Note: the PDK is modified. The flow below ran on ASAP7 with modified .lib files, in which the cells' delays, pin capacitances and power were randomly rescaled. The results are therefore not those of the original ASAP7. The other PDK files (.lef, .gds, wire RC) are unchanged.

<file path="config.mk">
export PLATFORM = asap7
export DESIGN_NAME = if_id_queue
export DESIGN_NICKNAME = d
export VERILOG_FILES = /design/src/rtl/if_id_queue.sv
export SDC_FILE = /design/constraint.sdc
export NUM_CORES = 1
export LEC_CHECK = 0
export ABC_AREA = 1
export BUFFER_PORTS_ARGS = -buffer_cell BUFx2_ASAP7_75t_R
export CAP_MARGIN = 0
export CELL_PAD_IN_SITES_DETAIL_PLACEMENT = 0
export CELL_PAD_IN_SITES_GLOBAL_PLACEMENT = 2
export CORE_ASPECT_RATIO = 1.4
export CORE_MARGIN = 2.5
export CORE_UTILIZATION = 37
export CORNER = TC
export DETAILED_ROUTE_END_ITERATION = 16
export PLACE_DENSITY_LB_ADDON = 0.1
export SETUP_SLACK_MARGIN = 2.0
export SLEW_MARGIN = 5
export SYNTH_ARGS = -nofsm -noshare
export SYNTH_HDL_FRONTEND = slang
export SYNTH_SLANG_ARGS = --single-unit
export TC_NLDM_LIB_FILES = /design/modified/asap7sc7p5t_AO_RVT_TT_nldm_211120.lib /design/modified/asap7sc7p5t_INVBUF_RVT_TT_nldm_220122.lib /design/modified/asap7sc7p5t_OA_RVT_TT_nldm_211120.lib /design/modified/asap7sc7p5t_SIMPLE_RVT_TT_nldm_211120.lib /design/modified/asap7sc7p5t_SEQ_RVT_TT_nldm_220123.lib
</file>
<file path="constraint.sdc">
# times in ps, capacitances in fF
create_clock -name clk -period 185 [get_ports clk]
set_clock_uncertainty 5 [all_clocks]
set_input_delay 18.5 -clock clk [delete_from_list [all_inputs] [get_ports clk]]
set_output_delay 18.5 -clock clk [all_outputs]
set_load 2 [all_outputs]
</file>
<file path="src/rtl/if_id_queue.sv">
// IF->ID decoupling queue: a small circular FIFO of (pc, inst) pairs with
// registered occupancy, flush-to-empty, and zeroed outputs when empty.
module if_id_queue #(
  parameter int ADDR_W = 32,
  parameter int INST_W = 32,
  parameter int DEPTH  = 4
) (
  input  logic                     clk,
  input  logic                     rst,
  input  logic                     flush,
  input  logic                     if_valid,
  input  logic [ADDR_W-1:0]        if_pc,
  input  logic [INST_W-1:0]        if_inst,
  output logic                     if_ready,
  output logic                     id_valid,
  output logic [ADDR_W-1:0]        id_pc,
  output logic [INST_W-1:0]        id_inst,
  input  logic                     id_ready,
  output logic [$clog2(DEPTH):0]   count
);

  localparam int PTR_W = $clog2(DEPTH);
  localparam int CNT_W = PTR_W + 1;
  localparam logic [CNT_W-1:0] FULL_CNT = CNT_W'(DEPTH);

  logic [PTR_W-1:0] wr_ptr_reg, wr_ptr_next;
  logic [PTR_W-1:0] rd_ptr_reg, rd_ptr_next;
  logic [CNT_W-1:0] count_reg, count_next;
  logic             push, pop;

  logic [ADDR_W-1:0] pc_mem   [DEPTH];
  logic [INST_W-1:0] inst_mem [DEPTH];

  // Readiness depends only on registered occupancy, never on id_ready.
  assign if_ready = (count_reg < FULL_CNT);
  assign id_valid = (count_reg != '0);
  assign count    = count_reg;

  assign push = if_valid & if_ready & ~flush;
  assign pop  = id_valid & id_ready & ~flush;

  always_comb begin
    wr_ptr_next = wr_ptr_reg;
    rd_ptr_next = rd_ptr_reg;
    count_next  = count_reg;
    if (flush) begin
      wr_ptr_next = '0;
      rd_ptr_next = '0;
      count_next  = '0;
    end else begin
      if (push) wr_ptr_next = wr_ptr_reg + PTR_W'(1);
      if (pop)  rd_ptr_next = rd_ptr_reg + PTR_W'(1);
      case ({push, pop})
        2'b10:   count_next = count_reg + CNT_W'(1);
        2'b01:   count_next = count_reg - CNT_W'(1);
        default: count_next = count_reg;
      endcase
    end
  end

  always_ff @(posedge clk or negedge rst) begin
    if (!rst) begin
      wr_ptr_reg <= '0;
      rd_ptr_reg <= '0;
      count_reg  <= '0;
    end else begin
      wr_ptr_reg <= wr_ptr_next;
      rd_ptr_reg <= rd_ptr_next;
      count_reg  <= count_next;
    end
  end

  // Payload storage is never cleared; occupancy alone decides what is live.
  always_ff @(posedge clk) begin
    if (push) begin
      pc_mem[wr_ptr_reg]   <= if_pc;
      inst_mem[wr_ptr_reg] <= if_inst;
    end
  end

  assign id_pc   = id_valid ? pc_mem[rd_ptr_reg]   : '0;
  assign id_inst = id_valid ? inst_mem[rd_ptr_reg] : '0;

endmodule

</file>
<file path="asap7_excerpts/config.mk">
# From asap7/config.mk (excerpt)
# The design's config.mk overrides what is set with ?=.
export DONT_USE_CELLS          = *x1p*_ASAP7* *xp*_ASAP7*
export DONT_USE_CELLS          += SDF* ICG*
export PLACE_DENSITY ?= 0.60
export MIN_ROUTING_LAYER       ?= M2
export MIN_CLK_ROUTING_LAYER   ?= M4
export MAX_ROUTING_LAYER       ?= M7
</file>
<file path="asap7_excerpts/tech.lef">
# From asap7/lef/asap7_tech_1x_201209.lef (excerpt)
LAYER M1
  TYPE ROUTING ;
  DIRECTION VERTICAL ;
  PITCH 0.036 ;
  WIDTH 0.018 ;
END M1
LAYER M2
  TYPE ROUTING ;
  DIRECTION HORIZONTAL ;
  WIDTH 0.018 ;
  PITCH 0.045 0.036 ;
END M2
LAYER M3
  TYPE ROUTING ;
  DIRECTION VERTICAL ;
  PITCH 0.036 ;
  WIDTH 0.018 ;
END M3
LAYER M4
  TYPE ROUTING ;
  DIRECTION HORIZONTAL ;
  PITCH 0.048 ;
  WIDTH 0.024 ;
END M4
LAYER M5
  TYPE ROUTING ;
  DIRECTION VERTICAL ;
  PITCH 0.048 ;
  WIDTH 0.024 ;
END M5
LAYER M6
  TYPE ROUTING ;
  DIRECTION HORIZONTAL ;
  PITCH 0.064 ;
  WIDTH 0.032 ;
END M6
LAYER M7
  TYPE ROUTING ;
  DIRECTION VERTICAL ;
  PITCH 0.064 ;
  WIDTH 0.032 ;
  TYPE ROUTING ;
  DIRECTION VERTICAL ;
END M7
# From asap7/lef/asap7sc7p5t_28_R_1x_220121a.lef (excerpt)
SITE asap7sc7p5t
  CLASS CORE ;
  SIZE 0.054 BY 0.270 ;
END asap7sc7p5t
</file>
<file path="asap7_excerpts/setRC.tcl">
# From asap7/setRC.tcl (excerpt)
# kohm/um and fF/um, for estimates until the routed wires are extracted.
set_layer_rc -layer M2 -resistance 4.62311E-02 -capacitance 1.84542E-01
set_layer_rc -layer M3 -resistance 3.63251E-02 -capacitance 1.53955E-01
set_layer_rc -layer M4 -resistance 2.03083E-02 -capacitance 1.89434E-01
set_layer_rc -layer M5 -resistance 1.93005E-02 -capacitance 1.71593E-01
set_layer_rc -layer M6 -resistance 1.18619E-02 -capacitance 1.76146E-01
set_layer_rc -layer M7 -resistance 1.25311E-02 -capacitance 1.47030E-01
set_wire_rc -signal -resistance 3.23151E-02 -capacitance 1.73323E-01
set_wire_rc -clock -resistance 5.13971E-02 -capacitance 1.44549E-01
</file>
<file path="asap7_excerpts/modified/cells.lib">
/* Modified .lib (not the original ASAP7 values) */
/* An excerpt, not the whole library; the values are the modified ones that the flow read. Cells:
   for some kinds of gate, the type with the most instances after synthesis. Some cells of the worst
   setup path after layout are included. Some of that path's arcs have their delay table, with only
   the index points near the path's slews and loads. Further tables are examples, with their first
   few index points only. All files have the units and conditions of the first. Everything else is
   left out. */
/* /design/modified/asap7sc7p5t_AO_RVT_TT_nldm_211120.lib (modified) */
library (asap7sc7p5t_AO_RVT_TT_nldm_211120) {
  delay_model : table_lookup;
  capacitive_load_unit (1,ff);
  leakage_power_unit : "1pW";
  time_unit : "1ps";
  voltage_unit : "1V";
  nom_voltage : 0.7;
  lu_table_template (delay_template_7x7_x1) {
    variable_1 : input_net_transition;
    variable_2 : total_output_net_capacitance;
  }
  cell (AO21x1_ASAP7_75t_R) {
    area : 0.08748;
    leakage_power () {
      value : 63.0932;
    }
    pin (Y) {
      direction : output;
      function : "(A1 * A2) + (B)";
      timing () {
        related_pin : "A1";
        timing_sense : positive_unate;
        timing_type : combinational;
        cell_fall (delay_template_7x7_x1) {
          index_1 ("10, 20, 40");
          index_2 ("0.72, 1.44, 2.88");
          values ( \
            "16.0881, 18.3998, 22.404", \
            "18.5647, 20.8675, 24.8741", \
            "22.7389, 25.1201, 29.1811" \
          );
        }
      }
    }
    pin (A1) {
      direction : input;
      capacitance : 0.405898;
      rise_capacitance : 0.405898;
      fall_capacitance : 0.39966;
    }
    pin (A2) {
      direction : input;
      capacitance : 0.416115;
      rise_capacitance : 0.416115;
      fall_capacitance : 0.415815;
    }
    pin (B) {
      direction : input;
      capacitance : 0.416638;
      rise_capacitance : 0.412092;
      fall_capacitance : 0.416638;
    }
  }
  cell (AOI21x1_ASAP7_75t_R) {
    area : 0.11664;
    pin (Y) {
      direction : output;
      function : "(!A1 * !B) + (!A2 * !B)";
      timing () {
        related_pin : "A2";
        timing_sense : negative_unate;
        timing_type : combinational;
        cell_rise (delay_template_7x7_x1) {
          index_1 ("5, 10, 20");
          index_2 ("0.36, 0.72");
          values ( \
            "6.70037, 7.79258", \
            "7.7558, 8.83477", \
            "9.47652, 10.7284" \
          );
        }
      }
    }
    pin (A1) {
      direction : input;
      capacitance : 0.81214;
      rise_capacitance : 0.802146;
      fall_capacitance : 0.81214;
    }
    pin (A2) {
      direction : input;
      capacitance : 0.703201;
      rise_capacitance : 0.703201;
      fall_capacitance : 0.702599;
    }
    pin (B) {
      direction : input;
      capacitance : 0.82809;
      rise_capacitance : 0.82809;
      fall_capacitance : 0.826652;
    }
  }
}
/* /design/modified/asap7sc7p5t_INVBUF_RVT_TT_nldm_220122.lib (modified) */
library (asap7sc7p5t_INVBUF_RVT_TT_nldm_211120) {
  lu_table_template (delay_template_7x7_x1) {
    variable_1 : input_net_transition;
    variable_2 : total_output_net_capacitance;
  }
  power_lut_template (power_template_7x7_x1) {
    variable_1 : input_transition_time;
    variable_2 : total_output_net_capacitance;
  }
  cell (BUFx6f_ASAP7_75t_R) {
    area : 0.1458;
    leakage_power () {
      value : 360.159;
    }
    pin (Y) {
      direction : output;
      function : "A";
      timing () {
        related_pin : "A";
        timing_sense : positive_unate;
        timing_type : combinational;
        cell_fall (delay_template_7x7_x1) {
          index_1 ("20, 40");
          index_2 ("11.52, 23.04, 46.08");
          values ( \
            "21.7974, 27.1618, 37.4062", \
            "26.8008, 32.2092, 42.4402" \
          );
        }
      }
      internal_power () {
        related_pin : "A";
        rise_power (power_template_7x7_x1) {
          index_1 ("5, 10, 20");
          index_2 ("2.88, 5.76");
          values ( \
            "0.415597, 0.434423", \
            "0.407041, 0.424515", \
            "0.395057, 0.409621" \
          );
        }
      }
    }
    pin (A) {
      direction : input;
      capacitance : 0.82998;
      rise_capacitance : 0.829166;
      fall_capacitance : 0.82998;
    }
  }
  cell (INVx1_ASAP7_75t_R) {
    area : 0.04374;
    leakage_power () {
      value : 38.3691;
    }
    pin (Y) {
      direction : output;
      function : "!A";
      timing () {
        related_pin : "A";
        timing_sense : negative_unate;
        timing_type : combinational;
        cell_rise (delay_template_7x7_x1) {
          index_1 ("5, 10, 20");
          index_2 ("0.72, 1.44");
          values ( \
            "4.69686, 6.69205", \
            "5.91556, 7.89881", \
            "7.88338, 10.3826" \
          );
        }
      }
    }
    pin (A) {
      direction : input;
      capacitance : 0.43395;
      rise_capacitance : 0.43395;
      fall_capacitance : 0.433753;
    }
  }
}
/* /design/modified/asap7sc7p5t_OA_RVT_TT_nldm_211120.lib (modified) */
library (asap7sc7p5t_OA_RVT_TT_nldm_211120) {
  lu_table_template (delay_template_7x7_x1) {
    variable_1 : input_net_transition;
    variable_2 : total_output_net_capacitance;
  }
  power_lut_template (power_template_7x7_x1) {
    variable_1 : input_transition_time;
    variable_2 : total_output_net_capacitance;
  }
  cell (OA21x2_ASAP7_75t_R) {
    area : 0.10206;
    leakage_power () {
      value : 88.911;
    }
    pin (Y) {
      direction : output;
      function : "(A1 * B) + (A2 * B)";
      timing () {
        related_pin : "A1";
        timing_sense : positive_unate;
        timing_type : combinational;
        cell_rise (delay_template_7x7_x1) {
          index_1 ("5, 10, 20");
          index_2 ("1.44, 2.88, 5.76");
          values ( \
            "12.2002, 14.3334, 18.0357", \
            "13.0799, 15.2116, 18.9094", \
            "14.9946, 17.0939, 20.7982" \
          );
        }
      }
      internal_power () {
        related_pin : "B";
        when : "(!A1 * A2)";
        rise_power (power_template_7x7_x1) {
          index_1 ("5, 10, 20");
          index_2 ("1.44, 2.88");
          values ( \
            "0.137306, 0.143941", \
            "0.134378, 0.140814", \
            "0.13107, 0.13405" \
          );
        }
      }
    }
    pin (A1) {
      direction : input;
      capacitance : 0.382732;
      rise_capacitance : 0.37753;
      fall_capacitance : 0.382732;
    }
    pin (A2) {
      direction : input;
      capacitance : 0.403575;
      rise_capacitance : 0.402908;
      fall_capacitance : 0.403575;
    }
    pin (B) {
      direction : input;
      capacitance : 0.395131;
      rise_capacitance : 0.395131;
      fall_capacitance : 0.389927;
    }
  }
}
/* /design/modified/asap7sc7p5t_SIMPLE_RVT_TT_nldm_211120.lib (modified) */
library (asap7sc7p5t_SIMPLE_RVT_TT_nldm_211120) {
  lu_table_template (delay_template_7x7_x1) {
    variable_1 : input_net_transition;
    variable_2 : total_output_net_capacitance;
  }
  cell (AND2x2_ASAP7_75t_R) {
    area : 0.08748;
    leakage_power () {
      value : 83.8802;
    }
    pin (Y) {
      direction : output;
      function : "(A * B)";
      timing () {
        related_pin : "A";
        timing_sense : positive_unate;
        timing_type : combinational;
        cell_rise (delay_template_7x7_x1) {
          index_1 ("5, 10");
          index_2 ("1.44, 2.88");
          values ( \
            "11.773, 13.9439", \
            "12.5068, 14.6712" \
          );
        }
      }
    }
    pin (A) {
      direction : input;
      capacitance : 0.333495;
      rise_capacitance : 0.333495;
      fall_capacitance : 0.324371;
    }
    pin (B) {
      direction : input;
      capacitance : 0.363162;
      rise_capacitance : 0.362957;
      fall_capacitance : 0.363162;
    }
  }
  cell (FAx1_ASAP7_75t_R) {
    area : 0.20412;
    leakage_power () {
      value : 146.41;
    }
    pin (CON) {
      direction : output;
      function : "(!A * !B) + (!A * !CI) + (!B * !CI)";
      timing () {
        related_pin : "A";
        timing_sense : negative_unate;
        timing_type : combinational;
        cell_rise (delay_template_7x7_x1) {
          index_1 ("5, 10");
          index_2 ("0.72, 1.44");
          values ( \
            "18.0692, 23.3698", \
            "19.5744, 24.9255" \
          );
        }
      }
    }
    pin (SN) {
      direction : output;
      function : "(A * B * !CI) + (A * !B * CI) + (!A * B * CI) + (!A * !B * !CI)";
    }
    pin (A) {
      direction : input;
      capacitance : 1.82696;
      rise_capacitance : 1.82329;
      fall_capacitance : 1.82696;
    }
    pin (B) {
      direction : input;
      capacitance : 1.99671;
      rise_capacitance : 1.99586;
      fall_capacitance : 1.99671;
    }
    pin (CI) {
      direction : input;
      capacitance : 1.49446;
      rise_capacitance : 1.4923;
      fall_capacitance : 1.49446;
    }
  }
  cell (NAND2x1_ASAP7_75t_R) {
    area : 0.08748;
    leakage_power () {
      value : 46.5301;
    }
    pin (Y) {
      direction : output;
      function : "(!A) + (!B)";
      timing () {
        related_pin : "A";
        timing_sense : negative_unate;
        timing_type : combinational;
        cell_rise (delay_template_7x7_x1) {
          index_1 ("5, 10, 20");
          index_2 ("0.72, 1.44, 2.88");
          values ( \
            "6.84889, 8.80526, 12.621", \
            "7.98105, 10.0016, 13.8047", \
            "10.3955, 12.378, 16.2281" \
          );
        }
      }
    }
    pin (A) {
      direction : input;
      capacitance : 0.831754;
      rise_capacitance : 0.831754;
      fall_capacitance : 0.801336;
    }
    pin (B) {
      direction : input;
      capacitance : 0.831878;
      rise_capacitance : 0.830628;
      fall_capacitance : 0.831878;
    }
  }
  cell (OR3x1_ASAP7_75t_R) {
    area : 0.08748;
    leakage_power () {
      value : 93.8472;
    }
    pin (Y) {
      direction : output;
      function : "(A) + (B) + (C)";
      timing () {
        related_pin : "A";
        timing_sense : positive_unate;
        timing_type : combinational;
        cell_rise (delay_template_7x7_x1) {
          index_1 ("5, 10");
          index_2 ("0.72, 1.44, 2.88");
          values ( \
            "13.0386, 16.0377, 21.7371", \
            "14.6808, 17.6742, 23.3826" \
          );
        }
      }
    }
    pin (A) {
      direction : input;
      capacitance : 0.408141;
      rise_capacitance : 0.408141;
      fall_capacitance : 0.406694;
    }
    pin (B) {
      direction : input;
      capacitance : 0.381613;
      rise_capacitance : 0.373803;
      fall_capacitance : 0.381613;
    }
    pin (C) {
      direction : input;
      capacitance : 0.38181;
      rise_capacitance : 0.373271;
      fall_capacitance : 0.38181;
    }
  }
  cell (TIEHIx1_ASAP7_75t_R) {
    area : 0.04374;
    leakage_power () {
      value : 0.596246;
    }
    pin (H) {
      direction : output;
      function : "1";
    }
  }
}
/* /design/modified/asap7sc7p5t_SEQ_RVT_TT_nldm_220123.lib (modified) */
library (asap7sc7p5t_SEQ_RVT_TT_nldm_220123) {
  lu_table_template (delay_template_7x7) {
    variable_1 : input_net_transition;
    variable_2 : total_output_net_capacitance;
  }
  power_lut_template (passive_power_template_7x1) {
    variable_1 : input_transition_time;
  }
  cell (DFFASRHQNx1_ASAP7_75t_R) {
    area : 0.37908;
    pin (QN) {
      direction : output;
      function : "IQN";
      timing () {
        related_pin : "CLK";
        timing_sense : non_unate;
        timing_type : rising_edge;
        cell_fall (delay_template_7x7) {
          index_1 ("10, 20");
          index_2 ("0.72, 1.44, 2.88");
          values ( \
            "41.6014, 46.0906, 53.088", \
            "44.1866, 48.677, 55.6758" \
          );
        }
      }
    }
    pin (CLK) {
      direction : input;
      capacitance : 0.435125;
      rise_capacitance : 0.435125;
      fall_capacitance : 0.43343;
    }
    pin (D) {
      direction : input;
      capacitance : 0.527978;
      rise_capacitance : 0.527978;
      fall_capacitance : 0.52523;
    }
    pin (RESETN) {
      direction : input;
      capacitance : 0.695403;
      rise_capacitance : 0.695403;
      fall_capacitance : 0.693085;
    }
    pin (SETN) {
      direction : input;
      capacitance : 1.01468;
      rise_capacitance : 1.01261;
      fall_capacitance : 1.01468;
    }
    ff (IQN,IQNN) {
      clear : "!SETN";
      clocked_on : "CLK";
      next_state : "!D";
      preset : "!RESETN";
    }
  }
  cell (DFFHQNx1_ASAP7_75t_R) {
    area : 0.2916;
    leakage_power () {
      value : 225.142;
    }
    pin (QN) {
      direction : output;
      function : "IQN";
    }
    pin (CLK) {
      direction : input;
      capacitance : 0.446252;
      rise_capacitance : 0.445999;
      fall_capacitance : 0.446252;
      internal_power () {
        when : "(!D * !QN)";
        fall_power (passive_power_template_7x1) {
          index_1 ("5, 10");
          values ( \
            "0.418901, 0.416396" \
          );
        }
      }
    }
    pin (D) {
      direction : input;
      capacitance : 0.525293;
      rise_capacitance : 0.525293;
      fall_capacitance : 0.522364;
    }
    ff (IQN,IQNN) {
      clocked_on : "CLK";
      next_state : "!D";
    }
  }
}
</file>
# results with the modified .lib
Cells and area after synthesis, for the excerpt's cell types
Cells by type
  NAND2x1: number 267, total area 23.357 µm²
  AO21x1: number 258, total area 22.570 µm²
  OA21x2: number 257, total area 26.229 µm²
  DFFHQNx1: number 256, total area 74.650 µm²
  BUFx6f: number 175, total area 25.515 µm²
  AOI21x1: number 64, total area 7.465 µm²
  INVx1: number 10, total area 0.437 µm²
  DFFASRHQNx1: number 7, total area 2.654 µm²
  AND2x2: number 7, total area 0.612 µm²
  FAx1: number 1, total area 0.204 µm²
  OR3x1: number 1, total area 0.087 µm²
  TIEHIx1: number 1, total area 0.044 µm²
  types not in the excerpt (11): number 212, total area 24.042 µm²
  total: number 1516, total area 207.867 µm²

Worst setup path after layout, arc by arc
With extracted wires. A load is pins plus wire; the timer also models wire resistance, so a delay can differ from the table's value at that load.
Start of the path
  path kind: reg2out
  clock arrival at the launching flip-flop: 64.2 ps
Arc by arc
  DFFASRHQNx1: arc CLK to QN, transitions rise to fall, input wire delay 0.0 ps, input slew 10.9 ps, fanout 2, load capacitance 1.78 fF, cell delay 48.0 ps
  BUFx6f: arc A to Y, transitions fall to fall, input wire delay 0.1 ps, input slew 23.6 ps, fanout 7, load capacitance 12.51 fF, cell delay 21.5 ps
  BUFx12f: arc A to Y, transitions fall to fall, input wire delay 3.3 ps, input slew 19.5 ps, fanout 14, load capacitance 10.73 fF, cell delay 16.9 ps
  AO21x1: arc A1 to Y, transitions fall to fall, input wire delay 6.1 ps, input slew 21.8 ps, fanout 1, load capacitance 0.82 fF, cell delay 19.2 ps
  AO21x1: arc B to Y, transitions fall to fall, input wire delay 0.1 ps, input slew 8.0 ps, fanout 1, load capacitance 0.86 fF, cell delay 16.8 ps
  AOI21x1: arc A2 to Y, transitions fall to rise, input wire delay 0.1 ps, input slew 8.5 ps, fanout 1, load capacitance 0.53 fF, cell delay 8.0 ps
  BUFx3: arc A to Y, transitions rise to rise, input wire delay 0.0 ps, input slew 11.2 ps, fanout 1, load capacitance 2.19 fF, cell delay 14.9 ps
End of the path
  arrival time: 219.4 ps
  required time: 161.5 ps
  setup slack: -57.9 ps

# results with the modified .lib
==> run metrics <==
status finished, violations left; violated checks negative setup slack; CTS tree done; worst r2r src count[2]; CP Capture Type output pin; worst ir drop on vdd 8.56 mV; Gate Count Post-Synth 1,516; Mapped Area 208 um^2; Clock Latency Late Sink 65 ps; Max-Cap Viols 0; Net Switching 0.00265 W; #FFs+latches synth 263; global-route wire length before repair 6790 um; combinational power share 48.7%; actual slew at the worst max-slew pin 44.8 ps; final hold vios 0; Hold Crit Class in2reg; Worst R2R Setup Slack -15 ps; DRC Markers 0; Yosys top cell area share 35.9%; Antenna Cells 0; CTS Sinks 263; row cnt 103; Unique masters post-synth 23; CORE AREA 556 um^2; largest net degree at the start of global routing 39; Die Y 33.0 um; sequential power share 35.0%; syn_area_per_cell 0.137 um^2; vias in the first global route 12,001; Worst setup SP type register; DR vias/cell 6.77; reg-to-reg endpoint inst_mem[1][0]; worst reg2reg path depth 9; final worst-path cycle share 131%; CTS root buffer BUFx8; I/O pins 138; router iterations before antenna repair 4; area grow syn2layout 13.0%; fmax 4.12 GHz; area leader, netlist DFFHQNx1; worst relative slew slack 86.0%; min cycle time layout 243 ps; cell internal pwr 0.00507 W; share of layout cells above drive strength 1 53.2%; drt first-iter violations 176; Clock H-tree levels 1; post-layout util 42.3%; sequential share of the synthesized area 37.2%; hold_sp if_valid; crit path DAT 219 ps; Post-DRT Antenna Nets 0; clock-pin slew on the worst setup and hold paths 11 ps; hold_ws 2.66 ps; drt wl/cell 2.60 um; leak pwr 196 nW; Switching Fraction 34.3%; Initial Utilization 37.4%; hold depth 6; post-detail-place hpwl 2900 um; crit path kind reg2out; Port Buffers 137; Syn. warnings 1; fin worst setup slack -57.9 ps; GP Congestion 0.521; nets 1,743; Req. time, crit path 162 ps; Die ar. 827 um^2; total CTS buffers 20; Overflow after GRT 0; pre-CTS setup slack 2.48 ps; Die Wd 25.0 um; power share of the clock group 16.3%; Cell Pwr Density 32,800 nW/um^2; drt total wl 4920 um; GRT Total Usage 6.41%; hold path endpoint wr_ptr_reg[0]; filler instances 2,780; CTS max path bufs 3; count of final setup violators 287; crit path max fanout 14; DR vias 12,812; RSZ-0062 raised after global routing yes; Pins Over Slew Limit 0; top cells by area, synth DFFHQNx1 36%, OA21x2 13%, BUFx6f 12%
-- power groups by stage --
| stage | logic [W] | clock network (W) | registers [W] |
|---|---|---|---|
| floorplan | 0.00375 | 0 | 0.00261 |
| global placement | 0.00330 | 0 | 0.00267 |
| detailed placement | 0.00330 | 0 | 0.00266 |
| CTS | 0.00363 | 0.00128 | 0.00264 |
| global route | 0.00401 | 0.00133 | 0.00275 |
| finish | 0.00376 | 0.00126 | 0.00270 |
-- cells in the final DEF (no fill, tap or decap) --
| master | n |
|---|---|
| NAND2x1 | 172 |
| INVx4 | 2 |
| BUFx2 | 306 |
| AO21x1 | 258 |
| BUFx6f | 71 |
| DFFASRHQNx1 | 7 |
| DFFHQNx1 | 256 |
| OAI21x1 | 9 |
| BUFx16f | 19 |
| INVx3 | 3 |
| BUFx3 | 49 |
| BUFx12f | 59 |
| BUFx5 | 5 |
| AND3x1 | 5 |
| AND4x1 | 1 |
| NAND2x2 | 95 |
| BUFx8 | 3 |
| INVx1 | 7 |
| TIEHIx1 | 7 |
| AND2x2 | 7 |
| INVx5 | 3 |
| INVx6 | 1 |
| OR3x1 | 1 |
| AOI21x1 | 64 |
| BUFx4f | 7 |
| OA31x2 | 1 |
| NAND3x2 | 5 |
| OAI22x1 | 1 |
| OA21x2 | 257 |
| INVx2 | 4 |
| FAx1 | 1 |
-- cells in the mapped netlist (all sizes together) --
| cell | n |
|---|---|
| AND4 | 1 |
| FA | 1 |
| OAI21 | 9 |
| INV | 11 |
| BUF | 365 |
| DFFHQN | 256 |
| OA21 | 257 |
| DFFASRHQN | 7 |
| OA31 | 1 |
| AO21 | 258 |
| AOI21 | 64 |
| NAND2 | 267 |
| NAND3 | 4 |
| TIEHI | 1 |
| OAI22 | 1 |
| AND3 | 5 |
| AND2 | 7 |
| OR3 | 1 |
-- logic make-up (layout without fill, tap and decap cells) --
| family | Yosys count | in the layout | synth area share, % |
|---|---|---|---|
| AOI/OAI and AO/OA | 590 | 590 | 27.7 |
| adders and majority gates | 1 | 1 | 0.0982 |
| buffers and inverters | 376 | 539 | 22.6 |
| DFF | 263 | 263 | 37.2 |
| other | 1 | 7 | 0.0210 |
| and+or+nand+nor | 285 | 286 | 12.4 |
-- area by class of cell --
type / count / area, um^2 / share of cell area (%)
clock buffers: 26 / 6.88 / 2.93
clock inverters: 9 / 0.700 / 0.298
inverters: 11 / 0.656 / 0.279
multi-input cells: 877 / 89.5 / 38.1
flip-flops and latches: 263 / 77.3 / 32.9
well taps: 206 / 6.01 / 2.56
tie cells: 7 / 0.306 / 0.130
repair buffers: 493 / 53.6 / 22.8
-- metrics by stage --
step | power, W | instances | cell area, um^2 | setup TNS, ps
after CTS | 0.00755 | 1836 | 216 | -4799
after global placement | 0.00597 | 1568 | 188 | 0
after detailed placement | 0.00597 | 1568 | 188 | 0
after global routing | 0.00808 | 1892 | 235 | -7188
after floorplan | 0.00636 | 1522 | 208 | 0
final | 0.00772 | 1892 | 235 | -5040
-- how the worst max path moves through the flow --
| stage | from | to | slack (ps) | depth (start not counted) |
|---|---|---|---|---|
| CTS | rd_ptr_reg[0] | id_inst[30] | -59 | 6 |
| finish | rd_ptr_reg[0] | id_pc[30] | -58 | 6 |
| global placement | rd_ptr_reg[0] | id_inst[4] | 0.6 | 5 |
| global route | rd_ptr_reg[0] | id_inst[5] | -68 | 6 |
| detailed placement | rd_ptr_reg[0] | id_pc[2] | 2 | 6 |
| floorplan | count[1] | count[1] | 3 | 7 |
-- timing repair --
item                                    in CTS  in global routing
pin swaps                                   37                 44
hold buffers                               218                  2
gates cloned                                 8                 30
endpoints found under the hold margin      270                  3
setup buffers                                7                 24
endpoints found under the setup margin      68                319
resized for setup                           88                210
-- routing by layer --
layer,share of wire (%),vias to the layer above,track usage (%),wire length [um]
M1,-,5088,-,-
M2,41,7229,14.3,2020
M3,51,394,13.6,2490
M4,5.6,101,1.65,278
M5,2.7,0,1.35,133
M6,0,0,0,0
M7,0,-,0,0
-- worst max-delay path, stage by stage (launching register included) --
cell and delay (ps):
DFFASRHQNx1 48, BUFx6f 22, BUFx12f 17, AO21x1 19, AO21x1 17, AOI21x1 8, BUFx3 15
Note: power is estimated with default switching activity, not from simulation.
